--- src/rtl/cpu_bus_defs.sv ---
// Shared bus widths, arbiter state encodings and grant codes for the CPU memory arbiter.
// The state encoding is chosen so that a grant state's value equals its one-hot grant code.
package cpu_bus_defs;

   localparam int WB_AW = 32;
   localparam int WB_DW = 16;
   localparam int WB_SW = 2;

   typedef enum logic [1:0] {
      ST_IDLE  = 2'b00,
      ST_GNT_I = 2'b01,
      ST_GNT_D = 2'b10
   } arb_state_t;

   localparam logic [1:0] GNT_NONE = 2'b00;
   localparam logic [1:0] GNT_I    = 2'b01;
   localparam logic [1:0] GNT_D    = 2'b10;

   localparam logic LAST_I = 1'b0;
   localparam logic LAST_D = 1'b1;

   // Pick the next grant from IDLE; round-robin hands a tie to whoever did not go last.
   function automatic arb_state_t arb_pick(input logic im_req, input logic dm_req,
                                           input logic last_gnt, input logic data_prio);
      arb_state_t pick;
      pick = ST_IDLE;
      if (im_req && dm_req)
         pick = (data_prio || (last_gnt == LAST_I)) ? ST_GNT_D : ST_GNT_I;
      else if (dm_req)
         pick = ST_GNT_D;
      else if (im_req)
         pick = ST_GNT_I;
      return pick;
   endfunction

endpackage

--- src/rtl/wb_watchdog.sv ---
// Bus watchdog: counts strobed cycles without a slave response and flags the one that
// reaches TIMEOUT-1, so a hung slave cycle can be failed back to its master.
module wb_watchdog #(
   parameter int TIMEOUT = 255
) (
   input  logic clk_i,
   input  logic rst_i,
   input  logic clear_i,
   input  logic count_i,
   output logic expired_o
);

   localparam int CW = $clog2(TIMEOUT);
   localparam logic [CW-1:0] LAST_CNT = CW'(TIMEOUT - 1);

   logic [CW-1:0] r_cnt;

   assign expired_o = count_i && (r_cnt == LAST_CNT);

   always_ff @(posedge clk_i) begin
      if (rst_i || clear_i || expired_o)
         r_cnt <= '0;
      else if (count_i)
         r_cnt <= r_cnt + 1'b1;
   end

endmodule

--- src/rtl/cpu_mem_arbiter.sv ---
// Shares one Wishbone classic port between the icache refill master and the data master:
// grant FSM, slave-side output mux, ack/err steering and hung-cycle watchdog.
module cpu_mem_arbiter
   import cpu_bus_defs::*;
#(
   parameter int TIMEOUT       = 255,
   parameter int DATA_PRIORITY = 1
) (
   input  logic             clk_i,
   input  logic             rst_i,
   input  logic [WB_AW-1:0] im_adr_i,
   input  logic [WB_SW-1:0] im_sel_i,
   input  logic             im_cyc_i,
   input  logic             im_stb_i,
   output logic [WB_DW-1:0] im_dat_o,
   output logic             im_ack_o,
   output logic             im_err_o,
   input  logic [WB_AW-1:0] dm_adr_i,
   input  logic [WB_DW-1:0] dm_dat_i,
   input  logic [WB_SW-1:0] dm_sel_i,
   input  logic             dm_we_i,
   input  logic             dm_cyc_i,
   input  logic             dm_stb_i,
   output logic [WB_DW-1:0] dm_dat_o,
   output logic             dm_ack_o,
   output logic             dm_err_o,
   output logic [WB_AW-1:0] wb_adr_o,
   output logic [WB_DW-1:0] wb_dat_o,
   output logic [WB_SW-1:0] wb_sel_o,
   output logic             wb_we_o,
   output logic             wb_cyc_o,
   output logic             wb_stb_o,
   input  logic [WB_DW-1:0] wb_dat_i,
   input  logic             wb_ack_i,
   input  logic             wb_err_i,
   output logic [1:0]       gnt_o
);

   arb_state_t r_state;
   arb_state_t w_state_next;
   logic       r_last_gnt;
   logic       w_last_gnt_next;

   logic w_im_req;
   logic w_dm_req;
   logic w_sel_i;
   logic w_sel_d;
   logic w_mst_cyc;
   logic w_mst_stb;
   logic w_wd_count;
   logic w_wd_clear;
   logic w_expired;

   assign w_im_req = im_cyc_i & im_stb_i;
   assign w_dm_req = dm_cyc_i & dm_stb_i;
   assign w_sel_i  = (r_state == ST_GNT_I);
   assign w_sel_d  = (r_state == ST_GNT_D);

   // A master dropping cyc while granted aborts: nothing reaches the slave that cycle.
   assign w_mst_cyc = (w_sel_i & im_cyc_i) | (w_sel_d & dm_cyc_i);
   assign w_mst_stb = (w_sel_i & im_cyc_i & im_stb_i) | (w_sel_d & dm_cyc_i & dm_stb_i);

   assign w_wd_count = w_mst_stb & ~wb_ack_i & ~wb_err_i;
   assign w_wd_clear = (r_state == ST_IDLE) | wb_ack_i | wb_err_i;

   wb_watchdog #(
      .TIMEOUT (TIMEOUT)
   ) u_watchdog (
      .clk_i     (clk_i),
      .rst_i     (rst_i),
      .clear_i   (w_wd_clear),
      .count_i   (w_wd_count),
      .expired_o (w_expired)
   );

   always_ff @(posedge clk_i) begin
      if (rst_i) begin
         r_state    <= ST_IDLE;
         r_last_gnt <= LAST_D;
      end else begin
         r_state    <= w_state_next;
         r_last_gnt <= w_last_gnt_next;
      end
   end

   always_comb begin
      w_state_next    = r_state;
      w_last_gnt_next = r_last_gnt;
      case (r_state)
         ST_IDLE:
            w_state_next = arb_pick(w_im_req, w_dm_req, r_last_gnt, DATA_PRIORITY != 0);
         ST_GNT_I:
            if (!im_cyc_i || w_expired) begin
               w_state_next    = ST_IDLE;
               w_last_gnt_next = LAST_I;
            end
         ST_GNT_D:
            if (!dm_cyc_i || w_expired) begin
               w_state_next    = ST_IDLE;
               w_last_gnt_next = LAST_D;
            end
         default:
            w_state_next = ST_IDLE;
      endcase
   end

   always_comb begin
      im_dat_o = '0;
      im_ack_o = 1'b0;
      im_err_o = 1'b0;
      dm_dat_o = '0;
      dm_ack_o = 1'b0;
      dm_err_o = 1'b0;
      wb_adr_o = '0;
      wb_dat_o = '0;
      wb_sel_o = '0;
      wb_we_o  = 1'b0;
      wb_cyc_o = 1'b0;
      wb_stb_o = 1'b0;
      gnt_o    = GNT_NONE;
      if (!rst_i) begin
         if (w_sel_i) begin
            wb_adr_o = im_adr_i;
            wb_sel_o = im_sel_i;
         end else if (w_sel_d) begin
            wb_adr_o = dm_adr_i;
            wb_dat_o = dm_dat_i;
            wb_sel_o = dm_sel_i;
            wb_we_o  = dm_we_i;
         end
         // An expiring cycle is withdrawn from the slave and failed back to the master.
         wb_cyc_o = w_mst_cyc & ~w_expired;
         wb_stb_o = w_mst_stb & ~w_expired;
         gnt_o    = {w_sel_d, w_sel_i};
         if (w_sel_i || w_sel_d) begin
            im_dat_o = wb_dat_i;
            dm_dat_o = wb_dat_i;
         end
         im_ack_o = w_sel_i & w_mst_cyc & wb_ack_i;
         im_err_o = w_sel_i & w_mst_cyc & (wb_err_i | w_expired);
         dm_ack_o = w_sel_d & w_mst_cyc & wb_ack_i;
         dm_err_o = w_sel_d & w_mst_cyc & (wb_err_i | w_expired);
      end
   end

endmodule

--- config.mk ---
export PLATFORM = asap7
export DESIGN_NAME = cpu_mem_arbiter
export DESIGN_NICKNAME = d
export VERILOG_FILES = /design/src/rtl/cpu_bus_defs.sv /design/src/rtl/wb_watchdog.sv /design/src/rtl/cpu_mem_arbiter.sv
export SDC_FILE = /design/constraint.sdc
export NUM_CORES = 1
export LEC_CHECK = 0
export ABC_AREA = 1
export BUFFER_PORTS_ARGS = -buffer_cell BUFx2_ASAP7_75t_R
export CORE_MARGIN = 1
export CORE_UTILIZATION = 36
export CORNER = TC
export CTS_BUF_LIST = BUFx16f_ASAP7_75t_R
export CTS_CLUSTER_DIAMETER = 5
export CTS_CLUSTER_SIZE = 24
export DETAILED_ROUTE_END_ITERATION = 10
export MAX_ROUTING_LAYER = M5
export PLACE_DENSITY = 0.84
export SLEW_MARGIN = 20
export SYNTH_ARGS = -nofsm -noshare
export SYNTH_HDL_FRONTEND = slang
export SYNTH_SLANG_ARGS = --single-unit
--- constraint.sdc ---
# times in ps, capacitances in fF
create_clock -name clk_i -period 489 [get_ports clk_i]
set_input_delay 146.7 -clock clk_i [delete_from_list [all_inputs] [get_ports clk_i]]
set_output_delay 146.7 -clock clk_i [all_outputs]
set_load 5 [all_outputs]
# Yosys cells after proc, flatten, opt, wreduce, memory -nomap -nowiden
# Cells that the tools add are included.
# totals
ff_bits	10
out_inout_bits	91
in_bits	109
word_cells	70
# classes
muxes	27
n_eq_ne	5
bitwise	24
n_addsub	1
reduce_logical	11
# op_table
op	count
$mux W32	3
$mux W16	5
$and A1 B1 Y1	16
$mux W2	8
$mux W1	10
$add A8 B1 Y8 const B	1
$eq A8 B8 Y1 const B	1
$pmux W2 S3	1
$logic_or A1 B1 Y1	5
$or A1 B1 Y1	5
$ne A2 B1 Y1 const B	2
$not A1 Y1	3
$eq A2 B1 Y1 const B	1
$eq A2 B2 Y1 const B	1
$logic_and A1 B1 Y1	2
$logic_not A1 Y1	2
$logic_not A2 Y1	1
$reduce_and A2 Y1	1

# Logic depth before layout (Yosys ltp)
# Gate-level depths: netlist of the first run.
# logic_depth
depth_word	10
ltp_mapped	9
mapped_depth_nobuf	7

# By module
# From an unflattened synthesis of the first run, not the netlist that was laid out.
# hier_totals
cells_unflattened	189
area_unflattened_um2	21.637
# modules_own_cells
module	seq_area_each_um2	cells_per_inst	n_inst	area_each_um2
cpu_mem_arbiter	0.583	132	1	14.493
wb_watchdog	2.333	57	1	7.144

# Worst setup path after synthesis of the first run
# Ideal clock, no wire load.
# synth_path
path_kind	in2out
from	in rst_i
to	out im_dat_o[0]
path_stages	6
t_required_ps	342.3
t_arrival_ps	346.8
slack_ps	-4.5
n_path_buf	4
cell_sequence	BUFx2 -> INVx1 -> BUFx2 -> BUFx2 -> AND3x1 -> BUFx2
# synth_between
elab_chain_cells	1
# synth_lines
element	line_no	rtl
start, declared	cpu_mem_arbiter.sv:10	input logic rst_i,
$mux W16	--	
end, declared	cpu_mem_arbiter.sv:15	output logic [WB_DW-1:0] im_dat_o,
# No other way between the ends.

# Worst setup path in the final report of the first run
# layout_path
from	in dm_cyc_i
to	out wb_stb_o
# layout_between
elab_chain_cells	9
# layout_lines
element	line_no	rtl
start, declared	cpu_mem_arbiter.sv:22	input logic dm_cyc_i,
$and A1 B1 Y1 (*) (2 in series)	cpu_mem_arbiter.sv:61	assign w_mst_stb = (w_sel_i & im_cyc_i & im_stb_i) | (w_sel_d & dm_cyc_i & dm_stb_i);
$or A1 B1 Y1 (*)	cpu_mem_arbiter.sv:61	
$and A1 B1 Y1 (2 in series)	cpu_mem_arbiter.sv:63	assign w_wd_count = w_mst_stb & ~wb_ack_i & ~wb_err_i;
$logic_and A1 B1 Y1	wb_watchdog.sv:18	assign expired_o = count_i && (r_cnt == LAST_CNT);
$not A1 Y1	cpu_mem_arbiter.sv:133	wb_stb_o = w_mst_stb & ~w_expired;
$and A1 B1 Y1 (*)	cpu_mem_arbiter.sv:133	
$mux W1 (*)	cpu_mem_arbiter.sv:121	if (!rst_i) begin
end, declared	cpu_mem_arbiter.sv:32	output logic wb_stb_o,
# Every way passes the cells marked *; elsewhere a longest branch is shown, timed or not.

==> results.toml, run 1 <==
[run_status]
status = "finished, final reports clean"

[clock_tree]
cts_root_buf = "BUFx16f"
clk-insertion-delay-late_ps = 35
cts_max_level = 1
cts_hold_buffers = 0
post-cts-setup-buffer-count = 0
clock_path_buffers = 2
cts_tree = "done"
cts_num_sinks = 10
clkTransAtPathRegs_ps = 8
cts_buffers = 3
post_cts_resized = 0

[final_layout]
fillers = 319
multi_input_area_um2 = 14.99
finish.utilization_pct = 63.20
syn2layout_area_growth_pct = 72.31
diodes = 0
layout-drive-gt1-share_pct = 64.17
register_area_um2 = 2.916
nNetsFinal = 485
postLayoutCellArea_um2 = 36.38

[drt]
viasPerCell = 6.358
num_vias = 2734
drt_iter0_markers = 89
wire_per_inst_um = 1.872
antenna_left = 0
drcViolationCount = 0
drtPass1Iterations = 4
drt-total-wl_um = 805

[yosys]
netlist_instances = 201
syn-cell-area_um2 = 21.11
seq_area_frac_synth_pct = 13.81
syn_avg_cell_area_um2 = 0.1050
yosys-top-cells-area = "AO32x1, AND3x1, DFFHQNx1, BUFx2, NAND2x1"
synth_top_area_share_pct = 18.78
synth-warning-count = 1
yosys_register_bits = 10
syn_nets = 310
yosysTopAreaCell = "AO32x1"
yosysUniqueCellTypes = 22

[worst_setup_path]
cp.buffers_inverters = 2
cpPeakStageDelay_ps = 27
path_depth = 7
crit_type = "in2out"
cp_data_required_time_ps = 342
cp_max_fo = 4
path_delay_family = "simple AND/OR/NAND/NOR gates"
timing.rr.start = "r_state[1]"
rr_worst_depth = 8
startpoint = "dm_cyc_i"
start_kind = "input port"
cp-end-kind = "output port"
critical_path_arrival_ps = 315
crit_path_top_delay_cell = "BUFx2"
path_cells = "BUFx2 -> AND2x2 -> NAND2x1 -> AOI21x1 -> AOI21x1 -> AND2x2 -> BUFx2"

[sta]
maxSlewViolCount = 0
finClkSkew_ps = 1.342
worst_slack_ps = 27.67
fmax_mhz = 2168
setup_violations = 0
slew_headroom_pct = 71.37
rsz0062_at_grt = "no"
setup_tns_ps = 0
period_minus_slack_ps = 461.3
finalHoldViolCount = 0
finalCritPeriodShare_pct = 94.34
worst_pin_slew_ps = 91.60

[die]
fp.coreArea_um2 = 57.56
die_area_um2 = 93.26
boundaryPins = 200
start_util_pct = 36.68
rows = 28
die_h_um = 9.657
die_x_um = 9.657

[placement]
dp_hpwl_um = 681.3
gp_congestion = 0.6299
numPortBuffers = 199
place_area_um2 = 35.41
preCtsSetupSlack_ps = 27.79

[power_and_ir_drop]
power_density_nw_per_um2 = 3611
leakagePower_uw = 0.03748
total_power_uw = 131.3
ir_drop_mv = 1.398

[grt]
grt_max_degree = 43
gr-total-overflow = 0
grt.total_usage_pct = 12.71
grt_pass1_vias = 2646
grt_pass1_wl_um = 1180

[worst_hold_path]
hold_path_depth = 3
hold_start = "u_watchdog.r_cnt[6]"
hp-class = "reg2reg"

[flow_run]
drv_cap = 0
## placed cells by master, fill, tap and decap left out, types with 3 or more instances in the layout
cell type,instances
BUFx2,199
AND3x1,20
AND3x2,14
NOR2x1,16
INVx1,12
BUFx16f,3
AND2x2,4
DFFHQNx1,10
NAND3x1,3
BUFx3,4
AOI21x1,13
XOR2x2,6
AO32x1,34
NAND2x1,20
## worst paths after layout
kind                            slack (ps)             endpoint
worst max register to register         197  u_watchdog.r_cnt[2]
worst min-delay path                    80  u_watchdog.r_cnt[6]
worst min register to register          80  u_watchdog.r_cnt[6]
worst max-delay path                    28             wb_stb_o
## flip-flops by register name, indices dropped and copies added (netlist names)
signal,count
u_watchdog.r_cnt,8
r_state,2
## metal layers
| layer | wire [um] | GRT usage, % | up-vias |
|---|---|---|---|
| M5 | 137 | 7.947 | 0 |
| M4 | 139 | 5.261 | 139 |
| M6 | 0 | - | 0 |
| M7 | 0 | - | - |
| M2 | 217 | 17.99 | 1268 |
| M3 | 309 | 17.42 | 266 |
| M1 | - | - | 1061 |
## area by class of cell
type / count / area share (%)
sequential: 10 / 8.016
multi-input combinational: 141 / 41.20
tap: 56 / 4.489
timing repair buffer: 205 / 41.64
inverter: 15 / 2.004
clock buffer: 3 / 2.645
## where the power goes
| group | switching (uW) | internal, uW | leakage (uW) |
|---|---|---|---|
| clock | 11.4 | 42.3 | 0.00153 |
| combinational | 28.5 | 23.3 | 0.0337 |
| sequential | 0.753 | 25.0 | 0.00219 |
| total | 40.7 | 90.6 | 0.0375 |
## cell usage after synthesis
cell type / number
NOR2x2: 1
NOR3x1: 2
AND2x2: 4
AND3x1: 34
AOI21x1: 13
DFFHQNx1: 10
BUFx2: 33
NOR2x1: 16
NAND2x2: 1
OR2x2: 1
INVx2: 1
INVx4: 1
INVx1: 13
AOI22x1: 1
OA21x2: 2
XOR2x2: 6
OAI21x1: 2
BUFx6f: 2
NAND3x1: 3
NAND2x1: 20
AO32x1: 34
OR4x1: 1
## metrics by stage
stage,hold WS [ps],std cells
after floorplan,75.55,201
after global placement,77.71,427
after detailed placement,79.17,427
after CTS,79.51,430
after global routing,83.47,430
final,79.99,430
## tightest hold or removal path, cell delays in order (launching register included)
cell and delay (ps):
DFFHQNx1 55, AOI21x1 13, OAI21x1 13, AOI21x1 9
## logic make-up (layout without fill, tap and decap cells)
group	Yosys count	count (layout)	synth area share, %
DFF	10	10	13.81
xor gates and xnor gates	6	6	4.558
buffers and inverters	50	223	16.16
and+or+nand+nor	83	83	36.74
AOI/OAI and AO/OA	52	52	28.73
Power figures use the tool's default switching activity.
==> inputs of run 2 (changes only) <==
==> constraint.sdc (replaced) <==
# times in ps, capacitances in fF
create_clock -name clk_i -period 489 [get_ports clk_i]
set_input_delay 73.35 -clock clk_i [delete_from_list [all_inputs] [get_ports clk_i]]
set_output_delay 73.35 -clock clk_i [all_outputs]
set_load 5 [all_outputs]
==> results.toml, run 2 (same netlist as run 1, synthesis figures left out) <==
[final_layout]
top_register = "u_watchdog.r_cnt"
final_common_cell = "BUFx2"
top_regs = "u_watchdog.r_cnt: 8 flops, r_state: 2 flops"
finish.utilization_pct = 62.28
finalNonFillerCells = 428
nNetsFinal = 482
layout-drive-gt1-share_pct = 60.22
final_cell_mix = "BUFx2, AND3x1, AO32x1, NAND2x1, NOR2x1"
syn2layout_area_growth_pct = 69.82
fillers = 357
largest_reg_flops = 8
multi_input_area_um2 = 14.78
diodes = 0
register_area_um2 = 2.916

[power_and_ir_drop]
power_density_nw_per_um2 = 3676
leakagePower_uw = 0.03617
ir_drop_mv = 1.424

[clock_tree]
clkTransAtPathRegs_ps = 8
clk-insertion-delay-late_ps = 35
cts_buffers = 3
post-cts-setup-buffer-count = 0
cts_num_sinks = 10
post_cts_resized = 0
cts_max_level = 1
cts_hold_buffers = 0
clock_path_buffers = 2
cts_tree = "done"
cts_root_buf = "BUFx16f"

[sta]
rsz0062_at_grt = "no"
whs_ps = 61.12
finalCritPeriodShare_pct = 87.50
finalHoldViolCount = 0
worst_pin_slew_ps = 187.3
period_minus_slack_ps = 427.9
finClkSkew_ps = 0.9574
maxSlewViolCount = 0
setup_tns_ps = 0
fmax_mhz = 2337
slew_headroom_pct = 41.46
setup_violations = 0

[die]
fp.coreArea_um2 = 57.56
die_h_um = 9.657
die_area_um2 = 93.26
boundaryPins = 200
start_util_pct = 36.68
rows = 28
die_x_um = 9.657

[worst_setup_path]
critical_path_arrival_ps = 355
cpPeakStageDelay_ps = 86
path_cells = "NOR2x2 -> NAND2x1 -> AOI21x1 -> BUFx3 -> NAND2x1 -> AOI21x1 -> BUFx2"
crit_type = "reg2out"
cp_data_required_time_ps = 416
reg2reg_slack_ps = 164
startpoint = "r_state[1]"
cp_max_fo = 20
path_depth = 7
cp-end-kind = "output port"
crit_path_top_delay_cell = "DFFHQNx1"
start_kind = "register"
rr_worst_depth = 7
cp.buffers_inverters = 2
path_delay_family = "simple AND/OR/NAND/NOR gates"
timing.rr.start = "r_state[1]"

[drt]
drt-total-wl_um = 837
viasPerCell = 6.493
wire_per_inst_um = 1.956
antenna_left = 0
drtPass1Iterations = 4
drt_iter0_markers = 82
num_vias = 2779
drcViolationCount = 0

[worst_hold_path]
hold_start = "rst_i"
hp-class = "in2reg"
hold_path_depth = 2

[grt]
grt.total_usage_pct = 13.05
grt_pass1_wl_um = 1192
grt_pass1_vias = 2642
gr-total-overflow = 0
grt_max_degree = 57

[placement]
gp_congestion = 0.6228
dp_hpwl_um = 716.2
dpl.cell_count = 424
numPortBuffers = 199

[flow_run]
drv_cap = 0

[run_status]
status = "finished, final reports clean"
## run 2: final timing paths
kind | end
max | dm_err_o
min | r_state[0]
max reg2reg | u_watchdog.r_cnt[2]
min reg2reg | u_watchdog.r_cnt[3]
## run 2: where the power goes
| part | switching (uW) | leakage [uW] | internal [uW] | total [uW] |
|---|---|---|---|---|
| Clock | 12.3 | 0.00159 | 42.8 | 55.1 |
| Sequential | 0.740 | 0.00219 | 25.0 | 25.8 |
| Combinational | 28.5 | 0.0324 | 22.4 | 50.9 |
## run 2: per-stage QoR
| stage | setup slack, ps | total power, uW | area, um2 |
|---|---|---|---|
| finish | 61.12 | 131.8 | 35.85 |
| floorplan | 142.2 | 56.19 | 21.11 |
| CTS | 61.52 | 132.2 | 35.85 |
| global placement | 107.5 | 76.63 | 34.83 |
| detailed placement | 98.15 | 77.11 | 34.83 |
| global route | 45.93 | 135.4 | 35.85 |
## run 2: per-layer routing
metal	wire [um]	global-route usage, %	vias to the layer above
M6	0	-	0
M3	330	17.53	303
M2	241	19.98	1289
M7	0	-	-
M4	130	4.308	131
M1	-	-	1056
M5	134	8.042	0
## run 2: final cells by class
| class | count | share of cell area (%) |
|---|---|---|
| clock inverters | 1 | 0.1627 |
| clock buffers | 3 | 2.684 |
| well taps | 56 | 4.555 |
| repair buffers | 202 | 41.20 |
| multi-input cells | 141 | 41.24 |
| inverters | 15 | 2.033 |
| flip-flops and latches | 10 | 8.133 |
==> inputs of run 3 (changes only) <==
--- a/config.mk
+++ b/config.mk
@@ -14,7 +14,6 @@
 export CTS_CLUSTER_DIAMETER = 5
 export CTS_CLUSTER_SIZE = 24
 export DETAILED_ROUTE_END_ITERATION = 10
-export MAX_ROUTING_LAYER = M5
 export PLACE_DENSITY = 0.84
 export SLEW_MARGIN = 20
 export SYNTH_ARGS = -nofsm -noshare
==> results.toml, run 3 (same netlist as run 1, synthesis figures left out) <==
[grt]
grt.total_usage_pct = 10.05
grt_pass1_vias = 2596
gr-total-overflow = 0
grt_max_degree = 57
grt_pass1_wl_um = 1185

[die]
boundaryPins = 200
die_x_um = 9.657
die_h_um = 9.657
fp.coreArea_um2 = 57.56
start_util_pct = 36.68
rows = 28
die_area_um2 = 93.26

[clock_tree]
cts_num_sinks = 10
cts_root_buf = "BUFx16f"
cts_hold_buffers = 0
clock_path_buffers = 2
clk-insertion-delay-late_ps = 35
cts_max_level = 1
post-cts-setup-buffer-count = 0
post_cts_resized = 0
cts_buffers = 3
cts_tree = "done"
clkTransAtPathRegs_ps = 8

[final_layout]
largest_reg_flops = 8
diodes = 0
final_common_cell = "BUFx2"
top_regs = "u_watchdog.r_cnt: 8 flops, r_state: 2 flops"
layout-drive-gt1-share_pct = 60.11
syn2layout_area_growth_pct = 69.54
final_cell_mix = "BUFx2, AND3x1, AO32x1, NAND2x1, NOR2x1"
top_register = "u_watchdog.r_cnt"
nNetsFinal = 482
fillers = 333

[sta]
finalHoldViolCount = 0
worst_slack_ps = 89.63
setup_tns_ps = 0
worst_pin_slew_ps = 180.7
fmax_mhz = 2504
rsz0062_at_grt = "no"
finClkSkew_ps = 1.265
finalCritPeriodShare_pct = 81.67
slew_headroom_pct = 43.52
setup_violations = 0
maxSlewViolCount = 0
period_minus_slack_ps = 399.4

[drt]
viasPerCell = 6.447
drt-total-wl_um = 832
drcViolationCount = 0
wl_m2_um = 248
wire_per_inst_um = 1.948
m3_wirelength_um = 346
routed-wl-m4_um = 125
num_vias = 2753
drtPass1Iterations = 3
antenna_left = 0
drt_iter0_markers = 161

[power_and_ir_drop]
ir_drop_mv = 1.312
p_int_uw = 89.70
leakagePower_uw = 0.03611
switchingPower_uw = 40.87
p_comb_share_pct = 38.9
power_density_nw_per_um2 = 3649
p_seq_share_pct = 19.7
clkPwrFrac_pct = 41.3
switching_share_pct = 31.29
total_power_uw = 130.6

[placement]
preCtsSetupSlack_ps = 127.3
dp_hpwl_um = 700.5
gp_congestion = 0.5588
numPortBuffers = 199

[worst_setup_path]
crit_type = "reg2out"
cp_max_fo = 36
cp-end-kind = "output port"
critical_path_arrival_ps = 326
start_kind = "register"
cp_data_required_time_ps = 416

[flow_run]
drv_cap = 0

[run_status]
status = "finished, final reports clean"

[worst_hold_path]
hp-class = "in2reg"
-- run 3: cell count changes in the layout (fill, tap and decap cells not counted), sizes merged --
cell  before  now
INV       16   15
-- run 3: final cells by class --
cell class / count / area, um2 / share of cell area (%)
clock buffers: 3 / 0.9623 / 2.688
inverters: 15 / 0.7290 / 2.037
multi-input cells: 141 / 14.78 / 41.30
flip-flops and latches: 10 / 2.916 / 8.147
well taps: 56 / 1.633 / 4.562
repair buffers: 202 / 14.77 / 41.26
-- run 3: per-stage QoR --
step | utilization [%] | instance area (um2) | hold WS, ps | std cells
global placement | 60.51 | 34.83 | 78.29 | 424
CTS | 62.18 | 35.79 | 61.32 | 427
detailed placement | 60.51 | 34.83 | 80.29 | 424
finish | 62.18 | 35.79 | 61.33 | 427
global route | 62.18 | 35.79 | 61.53 | 427
floorplan | - | 21.11 | 75.55 | 201
-- run 3: worst max-delay path, stage by stage (launching register included) --
cell and delay, ps:
DFFHQNx1 83, NAND2x1 32, NOR2x1 76, NAND2x1 51, AOI21x1 17, BUFx2 31
-- run 3: layer usage --
layer / global-route usage (%) / up-vias / part of all wire [%]
M1: - / 1055 / -
M2: 20.78 / 1288 / 30
M3: 18.26 / 279 / 42
M4: 3.900 / 131 / 15
M5: 6.575 / 0 / 13
M6: 0 / 0 / 0
M7: 0 / - / 0
-- run 3: worst paths after layout --
path	slack (ps)	endpoint	cells past startpoint	from
setup / recovery	90	im_err_o	5	r_state[1]
hold / removal	61	r_state[0]	2	rst_i
setup reg to reg	175	u_watchdog.r_cnt[2]	7	r_state[1]
hold reg to reg	80	u_watchdog.r_cnt[6]	3	u_watchdog.r_cnt[6]
-- run 3: power groups by stage --
stage	clock (uW)	combinational [uW]	sequential [uW]
2_1_floorplan	0	30.4	25.8
3_3_place_gp	0	50.5	26.2
3_5_place_dp	0	50.9	26.2
4_1_cts	54.0	51.0	25.8
5_1_grt	55.3	52.8	25.8
6_report	54.0	50.9	25.8
